### src/rtl/load_store_unit.sv
// Byte/halfword/word load-store unit. Sub-word stores use read-modify-write against a word memory.
// Define LSU_MISALIGN_TRAP_EN to reject misaligned accesses instead of force-aligning them.
module load_store_unit #(
   parameter int unsigned WORD_ADDR_BITS = 16
) (
   input  logic        i_Clock,
   input  logic        i_Reset_n,
   input  logic        i_Request,
   output logic        o_Ready,
   input  logic        i_Write,
   input  logic [1:0]  i_Size,
   input  logic        i_Unsigned,
   input  logic [31:0] i_Address,
   input  logic [31:0] i_WriteData,
   output logic        o_Done,
   output logic [31:0] o_ReadData,
   output logic        o_Misaligned,
   output logic        o_MemWriteEnable,
   output logic [31:0] o_MemAddress,
   output logic [31:0] o_MemDataOut,
   input  logic [31:0] i_MemDataIn
);

   typedef enum logic [2:0] {StIdle, StIssue, StCapture, StWrite, StResp} state_e;

   state_e      state_q;
   logic [31:0] addr_q, wdata_q, rdata_q;
   logic [1:0]  size_q;
   logic        unsigned_q, write_q, done_q, misal_q;

   logic [31:0] acc_addr;
   logic [1:0]  acc_size;
   logic        acc_misal;
   logic [31:0] word_addr, load_val, store_mask, store_shifted, merged;
   logic [4:0]  shamt;
   logic [7:0]  ld_byte;
   logic [15:0] ld_half;

`ifdef LSU_MISALIGN_TRAP_EN
   assign acc_size  = i_Size;
   assign acc_addr  = i_Address;
   assign acc_misal = (i_Size == 2'b11) || (i_Size == 2'b01 && i_Address[0]) ||
                      (i_Size == 2'b10 && i_Address[1:0] != 2'b00);
`else
   // Size 11 is treated as a word; low address bits are dropped to the size boundary.
   assign acc_size  = (i_Size == 2'b11) ? 2'b10 : i_Size;
   assign acc_misal = 1'b0;
   always_comb begin
      case (acc_size)
         2'b00:   acc_addr = i_Address;
         2'b01:   acc_addr = {i_Address[31:1], 1'b0};
         default: acc_addr = {i_Address[31:2], 2'b00};
      endcase
   end
`endif

   // Low WORD_ADDR_BITS form the decoded word index; upper bits ride along untouched.
   generate
      if (WORD_ADDR_BITS >= 30) begin : g_full
         assign word_addr = {2'b00, addr_q[31:2]};
      end else begin : g_split
         assign word_addr = {2'b00, addr_q[31:WORD_ADDR_BITS+2], addr_q[WORD_ADDR_BITS+1:2]};
      end
   endgenerate

   assign shamt   = {addr_q[1:0], 3'b000};
   assign ld_byte = 8'(i_MemDataIn >> shamt);
   assign ld_half = addr_q[1] ? i_MemDataIn[31:16] : i_MemDataIn[15:0];

   always_comb begin
      load_val      = i_MemDataIn;
      store_mask    = 32'hFFFF_FFFF;
      store_shifted = wdata_q;
      case (size_q)
         2'b00: begin
            load_val      = unsigned_q ? {24'h0, ld_byte} : {{24{ld_byte[7]}}, ld_byte};
            store_mask    = 32'h0000_00FF << shamt;
            store_shifted = {24'h0, wdata_q[7:0]} << shamt;
         end
         2'b01: begin
            load_val      = unsigned_q ? {16'h0, ld_half} : {{16{ld_half[15]}}, ld_half};
            store_mask    = 32'h0000_FFFF << {addr_q[1], 4'b0000};
            store_shifted = {16'h0, wdata_q[15:0]} << {addr_q[1], 4'b0000};
         end
         default: ;
      endcase
   end

   assign merged = (i_MemDataIn & ~store_mask) | (store_shifted & store_mask);

   always_ff @(posedge i_Clock) begin
      if (!i_Reset_n) begin
         state_q    <= StIdle;
         addr_q     <= 32'h0;
         size_q     <= 2'b00;
         unsigned_q <= 1'b0;
         write_q    <= 1'b0;
         wdata_q    <= 32'h0;
         rdata_q    <= 32'h0;
         done_q     <= 1'b0;
         misal_q    <= 1'b0;
      end else begin
         done_q  <= 1'b0;
         misal_q <= 1'b0;
         case (state_q)
            StIdle: begin
               if (i_Request) begin
                  addr_q     <= acc_addr;
                  size_q     <= acc_size;
                  unsigned_q <= i_Unsigned;
                  write_q    <= i_Write;
                  wdata_q    <= i_WriteData;
                  if (acc_misal) begin
                     state_q <= StResp;
                     done_q  <= 1'b1;
                     misal_q <= 1'b1;
                  end else if (i_Write && acc_size == 2'b10) begin
                     state_q <= StWrite;
                  end else begin
                     state_q <= StIssue;
                  end
               end
            end
            StIssue: state_q <= StCapture;
            StCapture: begin
               if (write_q) begin
                  wdata_q <= merged;
                  state_q <= StWrite;
               end else begin
                  rdata_q <= load_val;
                  done_q  <= 1'b1;
                  state_q <= StResp;
               end
            end
            StWrite: begin
               done_q  <= 1'b1;
               state_q <= StResp;
            end
            StResp:  state_q <= StIdle;
            default: state_q <= StIdle;
         endcase
      end
   end

   assign o_Ready          = (state_q == StIdle);
   assign o_Done           = done_q;
   assign o_Misaligned     = misal_q;
   assign o_ReadData       = rdata_q;
   assign o_MemWriteEnable = (state_q == StWrite);
   assign o_MemDataOut     = (state_q == StWrite) ? wdata_q : 32'h0;
   assign o_MemAddress     = (state_q != StIdle) ? word_addr : 32'h0;

endmodule

### config.mk
export PLATFORM = ihp-sg13g2
export DESIGN_NAME = load_store_unit
export DESIGN_NICKNAME = d
export VERILOG_FILES = /design/src/rtl/load_store_unit.sv
export SDC_FILE = /design/constraint.sdc
export NUM_CORES = 1
export LEC_CHECK = 0
export ABC_CLOCK_PERIOD_IN_PS = 1300
export BUFFER_PORTS_ARGS = -buffer_cell sg13g2_buf_2
export CORE_AREA = 30 30 192 195
export CTS_CLUSTER_SIZE = 7
export DETAILED_ROUTE_END_ITERATION = 7
export DIE_AREA = 0 0 222 225
export GPL_TIMING_DRIVEN = 1
export MAX_ROUTING_LAYER = Metal4
export PLACE_DENSITY = 0.75
export SLEW_MARGIN = 20
export SYNTH_ARGS = -nofsm -noshare
export SYNTH_HDL_FRONTEND = slang
export SYNTH_SLANG_ARGS = --single-unit
### constraint.sdc
create_clock -name i_Clock -period 1.3 [get_ports i_Clock]
set_input_delay 0.325 -clock i_Clock [delete_from_list [all_inputs] [get_ports i_Clock]]
set_output_delay 0.325 -clock i_Clock [all_outputs]
set_load 0.03 [all_outputs]
==> reports/results.txt, run 1 <==
Summing over every cut layer, the via total after detailed routing is 6,603. The pre-antenna-repair detailed-routing pass consisted of 5 iterations. The max-fanout violation count came out at 1. The final layout contains 1,248 nets. Buffers inserted during clock tree synthesis total 17. Setup repair after global routing could not meet its margin everywhere. The slew at the pin with the worst max-slew slack works out to 364 ps.

Prior to clock tree synthesis, the placed netlist has a worst setup slack of 10.2 ps. For the first-iteration detailed-routing DRC count, the log shows 444. For the worst flop-to-flop path, the logic depth is 9. Along the worst path, the maximum fanout reaches 7.

The capturing point of the worst reg2reg path was addr_q[22]$_SDFFE_PN0P_. Across the VDD grid, the largest voltage drop is 24,500 uV. The routed design uses 1.20 mm of Metal4 wire. The detailed-routed wire length on Metal3 came out at 16.3 mm. The longest clock path from root to sink contains 2 buffers. After legalization and detailed placement, the total HPWL measured 27.2 mm.

The placeable core region is 26,300 um2, and the initial antenna violation count is 0. The critical path in this run is classified as flop to output pin. Setup violations remaining at the end of the flow were counted as 60. At the later pin of the worst-skew pair, clock insertion delay measures 300 ps. The leading register cell type out of synthesis is dfrbpq_1. The most numerous cell type found on the critical path is buf_8.

STA classifies the critical path startpoint as a flop. Once layout is complete, the utilization of the core stands at 62.6%. For the register area share after synthesis, the log shows 44.0%. The number of register bits inferred by synthesis came out at 104. Dividing the detail-routed via count by the number of cells gives 5.74. For the worst setup path, the data arrival time is 1130 ps. In this run the cell area of the synthesized design comes to 11,600 um2.

The H-tree generated during clock tree synthesis spans 4 levels. The number of design rule violations left after detail routing was 0. By area the synthesized netlist is led by dfrbpq_1 44%, o21ai_1 9.1%, nand2_1 6.8%. The power per cell area is 562 nW/um2, and the combined area of the multi-input logic cells is 5560 um2. The global-route wire length before repair was 49.1 mm; the overall power of the completed layout was 9.24 mW. The worst setup path is captured at an output pin. The run gives -154 ps as the least setup slack across all paths after layout.

The launch instance of the worst register-to-register path was state_q[1]$_SDFFE_PN0P_. The count of nets left with antenna violations once routing finished came out at 0. The logs give 104 for the number of sinks on the clock net and 770 for the number of instances in the synthesized netlist. Class of the most critical hold timing path: input pin to flop. Total routed wirelength: 34.3 mm. The die outline height was 225 um.

The post-synthesis average cell area came out at 15.1 um2. Headroom to the max-slew limit came out at 85.5%. Across the run, the number of max-cap violations was 0. For this configuration, the core starts out at a cell density of 44.1%. For hold timing, the worst endpoint is addr_q[14]$_SDFFE_PN0P_. Traced cell by cell, the critical path runs through inv_4, nor3_2, buf_8, buf_8, and2_1, buf_8. The number of standard cells in the layout, taps in and fillers out is 1,151, and the final count of pins violating max slew is 0.

Among all stages on the critical path, the largest delay is contributed by dfrbpq_2. Largest net degree at the start of global routing: 17. The synthesis-to-finish area growth works out to 42.0%.

The count of final hold-check violations came out at 0. The run finished, with violations left. Summing all placed instances gives a cell area of 14,300 um2. The global router's overall resource usage came out at 12.1%.

Clock-pin slew was measured on the worst setup and hold paths at 30 ps. The antenna diode count is 0. The run gives 0 as the count of hold buffers inserted by post-cts repair.

The reg-to-reg setup timing slack is 50 ps, and the portion of the clock cycle consumed by the worst path in the final layout is 112%. The worst hold path depth is 3. TritonCTS built the clock tree.

For the final routed database, the setup TNS stands at -5740 ps. The design area is 16,500 um2. The wire length per cell after detailed routing is 29.8 um, and the number of top-level pins is 203. Based on the critical path, the design can be clocked at up to 0.688 GHz.

The total overflow left after global routing is 0. In this run the most critical hold path is launched from i_Address[14]. The tools report the via count of the first global-routing pass as 6,723.

Clock root buffer: buf_8. After synthesis, the netlist uses 31 different library cells. The tools report the total number of placement rows as 43.

The worst hold slack is 190 ps, and the combined flip-flop and latch cell area is 5100 um2. The final critical-path required period was 1450 ps. The top-area cell type share of the netlist area was 44.0%; the number of placed instances with taps included was 1,111. For this block, wires on Metal2 add up to 16.8 mm. The run gives 745 nW as the cell leakage power.

During placement, the flow inserted port buffers numbering 199. The largest total area in the synthesized netlist belongs to dfrbpq_1. The share of post-route cells with drive strength above 1 was 26.8%; the die width was 222 um. The die covers 50,000 um2. Routability-driven placement finished with a final weighted congestion of 0.729. Counting the fill cells in the layout gives 1,372.

Data on the critical path is required at its endpoint by 980 ps. The final reports fail on fanout limit, setup timing. The commonest cells after synthesis are 116 x o21ai_1, 109 x nand2_1, 104 x dfrbpq_1, 67 x a21oi_1, 49 x nand3_1. In the post-synthesis netlist, the cell with the most instances is o21ai_1. Number of tap instances: 0. The number of warnings printed during yosys synthesis was 1; the delay of the slowest critical-path stage was 220 ps.

On the final layout, the worst clock skew is 4.12 ps.
critical path: cells and delay by family, from the launching register on:
| kind | cells | cell delay (ps) |
|---|---|---|
| buffers and inverters | 4 | 360 |
| flip-flops | 1 | 220 |
| AND/OR/NAND/NOR | 2 | 250 |
placed cells by master, fill, tap and decap left out, drive strengths merged:
master / instances
buf: 354
o21ai: 116
nand2: 110
tiehi: 104
dfrbpq: 104
a21oi: 80
nand3: 49
and2: 44
nor2b: 42
and4: 24
inv: 21
nor3: 20
nand4: 16
a221oi: 15
nor2: 11
and3: 9
mux2: 8
a21o: 8
nand3b: 5
a22oi: 3
tielo: 3
mux4: 2
or2: 2
nand2b: 1
per-layer routing:
metal / global-route usage [%] / vias to the layer above / share of wire [%]
Metal5: - / - / 0
Metal1: - / 3423 / -
Metal3: 15.4 / 201 / 48
Metal4: 0 / 0 / 3.5
Metal2: 20.3 / 2979 / 49
sequential cells by signal, indices dropped and copies added (netlist names):
register,flops
state_q,3
size_q,2
addr_q,32
o_ReadData,32
write_q,1
unsigned_q,1
o_Done,1
wdata_q,32
where the power goes:
part	internal, mW	switching, mW
Sequential	4.68	0.156
Combinational	0.728	0.846
Clock	1.86	0.973
worst max-delay path by stage:
stage	from	endpoint	depth (start not counted)
finish	state_q[1]$_SDFFE_PN0P_	o_MemDataOut[4]	6
global route	state_q[1]$_SDFFE_PN0P_	o_MemDataOut[3]	6
CTS	state_q[1]$_SDFFE_PN0P_	o_MemDataOut[29]	6
detailed placement	state_q[1]$_SDFFE_PN0P_	o_MemDataOut[1]	6
global placement	state_q[1]$_SDFFE_PN0P_	o_MemDataOut[0]	6
floorplan	state_q[1]$_SDFFE_PN0P_	o_MemDataOut[0]	6
layout make-up:
class	instances	area share [%]
timing repair buffer	337	25.2
inverter	13	0.485
sequential	104	31.0
clock inverter	8	0.265
tie	107	4.72
multi-input combinational	565	33.8
clock buffer	17	4.55
timing repair:
item | in CTS | in global routing
gates cloned | 0 | 0
setup buffers | 8 | 8
pin swaps | 1 | 1
gates resized for setup | 111 | 62
endpoints found under the setup margin | 64 | 73
kinds of logic after synthesis:
family / share of synthesized area [%]
and+or+nand+nor: 26.1
AOI/OAI and AO/OA: 19.0
DFF: 44.0
buffers and inverters: 8.92
muxes: 1.91
other: 0.125
(Power assumes the default switching activity.)
==> run 2: changes to the inputs <==
Settings changed: ABC_CLOCK_PERIOD_IN_PS 1300 to 1500, CELL_PAD_IN_SITES_DETAIL_PLACEMENT set to 1, CELL_PAD_IN_SITES_GLOBAL_PLACEMENT set to 1, CORE_AREA 30 30 192 195 to 30 30 200 203, DIE_AREA 0 0 222 225 to 0 0 230 233, PLACE_DENSITY 0.75 to 0.86.
Clock period 1.3 ns to 1.5 ns, I/O delays scaled along.
==> run 2 against run 1 <==
Critical path type unchanged. The run still ends with fanout limit, setup timing unresolved. Worst hold slack better by 51 ps. Largest cell class unchanged. Routed wire length grew 8.8%. Critical endpoint is now o_MemDataOut[10]. Register-to-register slack improved by 20 ps. Clock-buffer cell count did not move. Combinational power decreased by 19%. Via count rose by 2.0%.
==> reports/results.txt, run 2 (synthesized netlist as in run 1, its figures left out) <==
Maximum clock path buffer count: 2. Of the total power, the clock network draws 30.9%. The largest net degree at the start of global routing is 17. The relative max-transition margin is 84.5%. The max-fanout violation count was 1; the final net count was 1,241. For this floorplan the total number of well-tap instances is 0. Final critical-path required period: 1540 ps. Clock tree synthesis inserted a total of 17 buffers. Combinational logic burns 16.1% of the power. The power per cell area was 490 nW/um2; the cell leakage power was 795 nW. The die covers 53,600 um2. The final count of pins violating max slew came out at 0. The worst setup path is captured at an output pin. The arrival time reported for the critical path endpoint was 1160 ps. In the final routing, the length of wire on Metal2 measures 18.8 mm. The count of port buffers added during placement is 199. The fraction of the core area covered by cells at the end of the flow was 55.9%; the final weighted congestion of routability-driven global placement was 0.750. Setup repair after global routing could not meet its margin everywhere. The die is 230 um wide. Across the run, the number of max-cap violations was 0. In this run the power spent charging and discharging nets is 1.70 mW. The number of top-level pins is 203, and the clock transition at the register clock pins on the worst setup and hold paths after CTS is 30 ps. In this run the clock root is driven by a buf_8. The tightest min-delay check is of the input pin to flop type.

On the critical path, the stage with the largest delay is an instance of dfrbpq_2. The worst setup path is launched from a flop. Compared with the post-synthesis result, the final layout area differs by 39.1%. In this run, flip-flops and latches consume 53.0% of the power.

The critical path goes through inv_4, nor3_2, buf_8, buf_8, and2_1, buf_8. The share of total power consumed by net switching is 21.6%, and the internal power component is 6.20 mW. On the worst path, the slowest cell contributes a delay of 210 ps.

For this block, the routed nets add up to 37.3 mm of wire. In this run, placement finished with an instance count of 1,103. The remaining antenna violation count came out at 0. The count of final hold-check violations was 0; the slew at the pin with the worst max-slew slack was 389 ps. In this run the worst path has a maximum fanout of 4. First-iteration detailed-routing DRC count: 440. The run gives 76.3 ps as the post-place setup slack.

Maximum level of the CTS H-tree: 4. The worst hold path depth works out to 3. Global routing finished with a remaining overflow of 0. Leaving out fill and tap cells, the most frequent cells in the layout are 154 x buf_2, 116 x o21ai_1, 109 x nand2_1. The detailed-routed wire length on Metal3 was 17.3 mm; the initial antenna violation count was 0.

The final reports fail on fanout limit, setup timing. The floorplan has 45 rows. Overall power of the completed layout: 7.91 mW.

For the reg-to-reg setup timing slack, the log shows 70 ps. Counting cells, the worst reg-to-reg path comes to 7. The count of hold buffers inserted by post-cts repair is 0, and the post-route clock skew is 4.79 ps. Peak clock frequency supported by timing: 0.651 GHz.

The logs give 6,937 for the via count of the first global-routing pass and 1.19 mm for the Metal4 wirelength from detailed routing. Measured along the y axis, the die boundary spans 233 um. TritonCTS built the clock tree.

The required time of the critical path came out at 1120 ps. Setup violations remaining at the end of the flow were counted as 20. The first TritonRoute pass finished after 5 iterations. 0 antenna diodes ended up in the layout.

Using the TritonRoute via totals, the vias-per-cell ratio works out to 5.89. Insertion delay of the later-clocked pin in the worst-skew pair: 300 ps. The library cell used most frequently in the layout, excluding fill and tap cells, is buf_2. The layout has 2,015 filler cells. The portion of the clock cycle consumed by the worst path in the final layout is 102%. The number of sinks on the clock net came out at 104.

The flow ran to the end, but the final reports show violations. For the number of design rule violations left after detail routing, the log shows 0. The global router's overall resource usage was 12.3%; the share of post-route cells with drive strength above 1 was 25.6%. The most common cell type on the critical path was buf_8. The run gives 12,200 uV as the maximum vdd ir drop. For the least setup slack across all paths after layout, the log shows -36.2 ps. The number of standard cells in the layout, taps in and fillers out is 1,144. Across all layers, the routed design uses 6,738 vias. The global-route wire length before repair was 53.0 mm; the HPWL after detailed placement was 30.1 mm.

The critical path is of the flop to output pin type. Once the floorplan was initialized, standard cells occupied 40.2% of the core. The floorplan step defined a core boundary enclosing 28,800 um2. Dividing the detail-routed wire length by the instance count gives 32.6 um.
[run 2: changes by cell type in the layout (fill, tap and decap cells not counted), moves of 5 or more]
cell     before  now
nor2b_2      24   12
and2_2        1    8
buf_4        11   22
buf_2       159  154
buf_8        64   52
and2_1       43   36
nor2b_1      18   30
[run 2: critical path, delay by kind of cell, from the launching register on]
family | cells | cell delay [ps]
flops | 1 | 210
simple gates | 2 | 290
buf+inv | 4 | 370
[run 2: power by group through the flow]
stage               registers, mW  logic, mW  clock network [mW]
finish                       4.19       1.27                2.44
global route                 4.21       1.38                2.59
CTS                          4.19       1.15                2.49
detailed placement           4.22       1.11                   0
global placement             4.22       1.08                   0
floorplan                    4.22      0.675                   0
[run 2: stage by stage]
stage,cell area [um2],setup TNS [ps],hold WS (ps)
after floorplan,12400,0,270
after global placement,14200,0,283
after detailed placement,14200,0,285
after CTS,15500,-23.9,225
after global routing,16100,-2660,222
final,16100,-291,241
[run 2: repair_timing]
action	CTS	global route
hold endpoints to repair	0	0
setup buffers	8	8
pin swaps	1	2
gates resized for setup	76	83
endpoints found under the setup margin	56	54
[run 2: path summary, 6_finish.rpt]
check,from,to
max reg2reg,state_q[2]$_SDFFE_PN0P_,wdata_q[20]$_SDFFE_PN0P_
min,i_Address[31],addr_q[31]$_SDFFE_PN0P_
min reg2reg,addr_q[14]$_SDFFE_PN0P_,addr_q[14]$_SDFFE_PN0P_
max,state_q[0]$_SDFFE_PN0P_,o_MemDataOut[10]
[run 2: area by class of cell]
| class | count | area [um2] | area share (%) |
|---|---|---|---|
| clock buffer | 17 | 749 | 4.65 |
| clock inverter | 8 | 43.5 | 0.270 |
| inverter | 13 | 79.8 | 0.495 |
| multi-input combinational | 565 | 5520 | 34.2 |
| sequential | 104 | 5100 | 31.6 |
| tie | 107 | 777 | 4.82 |
| timing repair buffer | 330 | 3860 | 23.9 |
[run 2: per-layer routing]
layer   part of all wire (%)  vias to the layer above  track usage [%]
Metal3                    46                      175             14.8
Metal1                     -                     3413                -
Metal2                    50                     3150             21.5
Metal4                   3.2                        0           0.0731
Metal5                     0                        -                -
==> run 3: changes to the inputs <==
Settings changed: SKIP_CTS_REPAIR_TIMING set to 1.
==> run 3 against run 2 <==
The flow still finishes with violations (fanout limit, setup timing). Non-clock buffer count grew 3. Total power shrank 1.3%. Clock power is essentially flat. Utilization shrank 2.0 points. Sequential share of layout area grew 1.1 points. Via count shrank 2.6%. Critical path type is now flop to flop.
==> reports/results.txt, run 3 (synthesized netlist as in run 1, its figures left out) <==
Wires add up to 36.5 mm. In this run, CTS created clock tree buffers numbering 17. The number of design rule violations left after detail routing was 0; the via-per-instance ratio was 5.72.

The run finished, with violations left. The placeable core region is 28,800 um2, and the worst hold slack is 242 ps. The tools report the count of final hold-check violations as 0.

The overall die area is 53,600 um2, and the post-place setup slack is 76.3 ps. Once layout is complete, the cells apart from fillers number 1,147. Summing over every cut layer, the via total after detailed routing is 6,564. The clock root buffer is buf_8.

For this design the ratio of total power to cell area is 502 nW/um2. The kind of critical path was flop to flop. The overall power of the completed layout is 7.80 mW, and the share of total power consumed by net switching is 21.5%. For this run, the post-layout net count is 1,244. Along the worst path, the maximum fanout reaches 4.

The HPWL after detailed placement was 30.1 mm. The capture point of the critical path was size_q[1]$_SDFFE_PN0P_. The required time of the critical path was 1680 ps.

The final count of pins violating max slew is 0. The total setup violations reported at the end of the flow was 36. The count of buffers added on input and output ports is 199. The setup total negative slack was -1100 ps. TritonCTS built the clock tree. Cell internal power was estimated by the tool at 6.13 mW. The run gives 12.0% as the global router's overall resource usage. The initial antenna violation count is 0, and the portion of the clock cycle consumed by the worst path in the final layout is 105%. The number of antenna diodes in the final layout is 0. Summed over all nets, the switching power comes to 1.68 mW. The logs give 12,000 uV for the maximum vdd ir drop and 17.1 mm for the detailed-routed wire length on Metal3. The H-tree generated during clock tree synthesis spans 4 levels. The class of the most critical hold timing path is input pin to flop.

Across the placement rows, the number of tap cells is 0. No sink is reached through more buffers than the 2 on the longest clock path. The library cell used most frequently in the layout, excluding fill and tap cells, is buf_2. The worst register-to-register path begins at state_q[0]$_SDFFE_PN0P_. Summed over all cells, the static leakage comes to 810 nW.

For flop-to-flop paths, the worst setup slack is -80 ps. The first-iteration detailed-routing DRC count was 372; the synthesis-to-finish area growth was 34.3%. Headroom to the max-slew limit came out at 85.6%. The final reports fail on fanout limit, setup timing. The clock drives 104 sinks. The congestion estimate from routability-driven global placement came to 0.750. The run gives 0 as the number of max-cap violations. The die outline height was 233 um; the insertion delay of the later-clocked pin in the worst-skew pair was 300 ps.

The final critical-path required period is 1580 ps, and the number of placed instances with taps included is 1,103. The run gives -79.1 ps as the least setup slack across all paths after layout. The capturing point of the worst reg2reg path is size_q[1]$_SDFFE_PN0P_. The share of post-route cells with drive strength above 1 was 23.3%; the leftover overflow at the end of global routing was 0.

The critical path starts at state_q[0]$_SDFFE_PN0P_. In this run the cell area measured after placement is 14,200 um2. Once the floorplan was initialized, standard cells occupied 40.2% of the core.

The fraction of the core area covered by cells at the end of the flow was 54.0%; the arrival time reported for the critical path endpoint was 1760 ps. The wire length per cell after detailed routing is 31.9 um, and the number of top-level pins is 203. STA classifies the critical path startpoint as a flop. Clock transition at the register clock pins on the worst setup and hold paths after CTS: 30 ps. Peak clock frequency supported by timing: 0.633 GHz.

For the design area, the log shows 15,600 um2. The Metal4 wirelength from detailed routing came out at 1.06 mm. The post-route clock skew was 5.80 ps.

The critical path capture point type was a flop. The clock network burns 31.3% of the power. The logs give 53.7% for the fraction of power consumed by sequential logic and 6,853 for the via count of the first global-routing pass. The max-fanout violation count was 1; the total number of placement rows was 45. The die width is 230 um, and the worst reg2reg path depth is 16. The remaining antenna violation count came out at 0. After detailed routing, the wire length on Metal2 is 18.3 mm. In the layout the commonest cells are 181 x buf_2, 116 x o21ai_1, 109 x nand2_1, 109 x buf_1, 104 x tiehi.

Entering global routing, the biggest net connects 17 pins. The slew at the pin with the worst max-slew slack came out at 362 ps. The combinational fraction of design power is 15.0%, and the global-route wire length before repair is 51.7 mm. Setup repair after global routing could not meet its margin everywhere. Before antenna repair, the detailed router went through 4 iterations.
[run 3: cell count changes in the layout (fill, tap and decap cells not counted), sizes merged]
cell,before,now
buf,347,350
[run 3: how the worst min path moves through the flow]
stage                        startpoint                       end  depth (start not counted)  slack [ps]
2_1_floorplan  wdata_q[24]$_SDFFE_PN0P_  wdata_q[24]$_SDFFE_PN0P_                          2         270
3_3_place_gp    addr_q[29]$_SDFFE_PN0P_   addr_q[29]$_SDFFE_PN0P_                          2         280
3_5_place_dp    addr_q[29]$_SDFFE_PN0P_   addr_q[29]$_SDFFE_PN0P_                          2         290
4_1_cts                   i_Address[18]   addr_q[18]$_SDFFE_PN0P_                          3         230
5_1_grt                   i_Address[28]   addr_q[28]$_SDFFE_PN0P_                          3         220
6_report                  i_Address[31]   addr_q[31]$_SDFFE_PN0P_                          3         240
[run 3: power groups by stage]
stage               Sequential (mW)  Combinational (mW)  Clock (mW)
finish                         4.19                1.17        2.44
global route                   4.21                1.28        2.59
CTS                            4.19                1.11        2.49
detailed placement             4.22                1.11           0
global placement               4.22                1.08           0
floorplan                      4.22               0.675           0
[run 3: routing by layer]
layer   vias up  GRT usage [%]  share of wire, %
Metal1     3418              -                 -
Metal2     3018           20.8                50
Metal3      128           14.6                47
Metal4        0         0.0569               2.9
Metal5        -              -                 0
[run 3: layout make-up]
cell class	count	area, um2
fillers	2053	13300
multi-input cells	565	5460
flip-flops and latches	104	5100
repair buffers	333	3360
tie cells	107	777
clock buffers	17	749
inverters	13	76.2
clock inverters	8	43.5
[run 3: critical path, stage by stage (launching register included)]
cell and delay [ps]:
dfrbpq_2 200, nor3_1 160, buf_2 160, buf_1 80, buf_1 70, buf_1 80
buf_1 80, buf_1 70, buf_1 60, buf_1 60, buf_1 70, buf_1 70
buf_1 60, buf_1 70, a21oi_1 70, a21oi_1 80, nor2_1 40
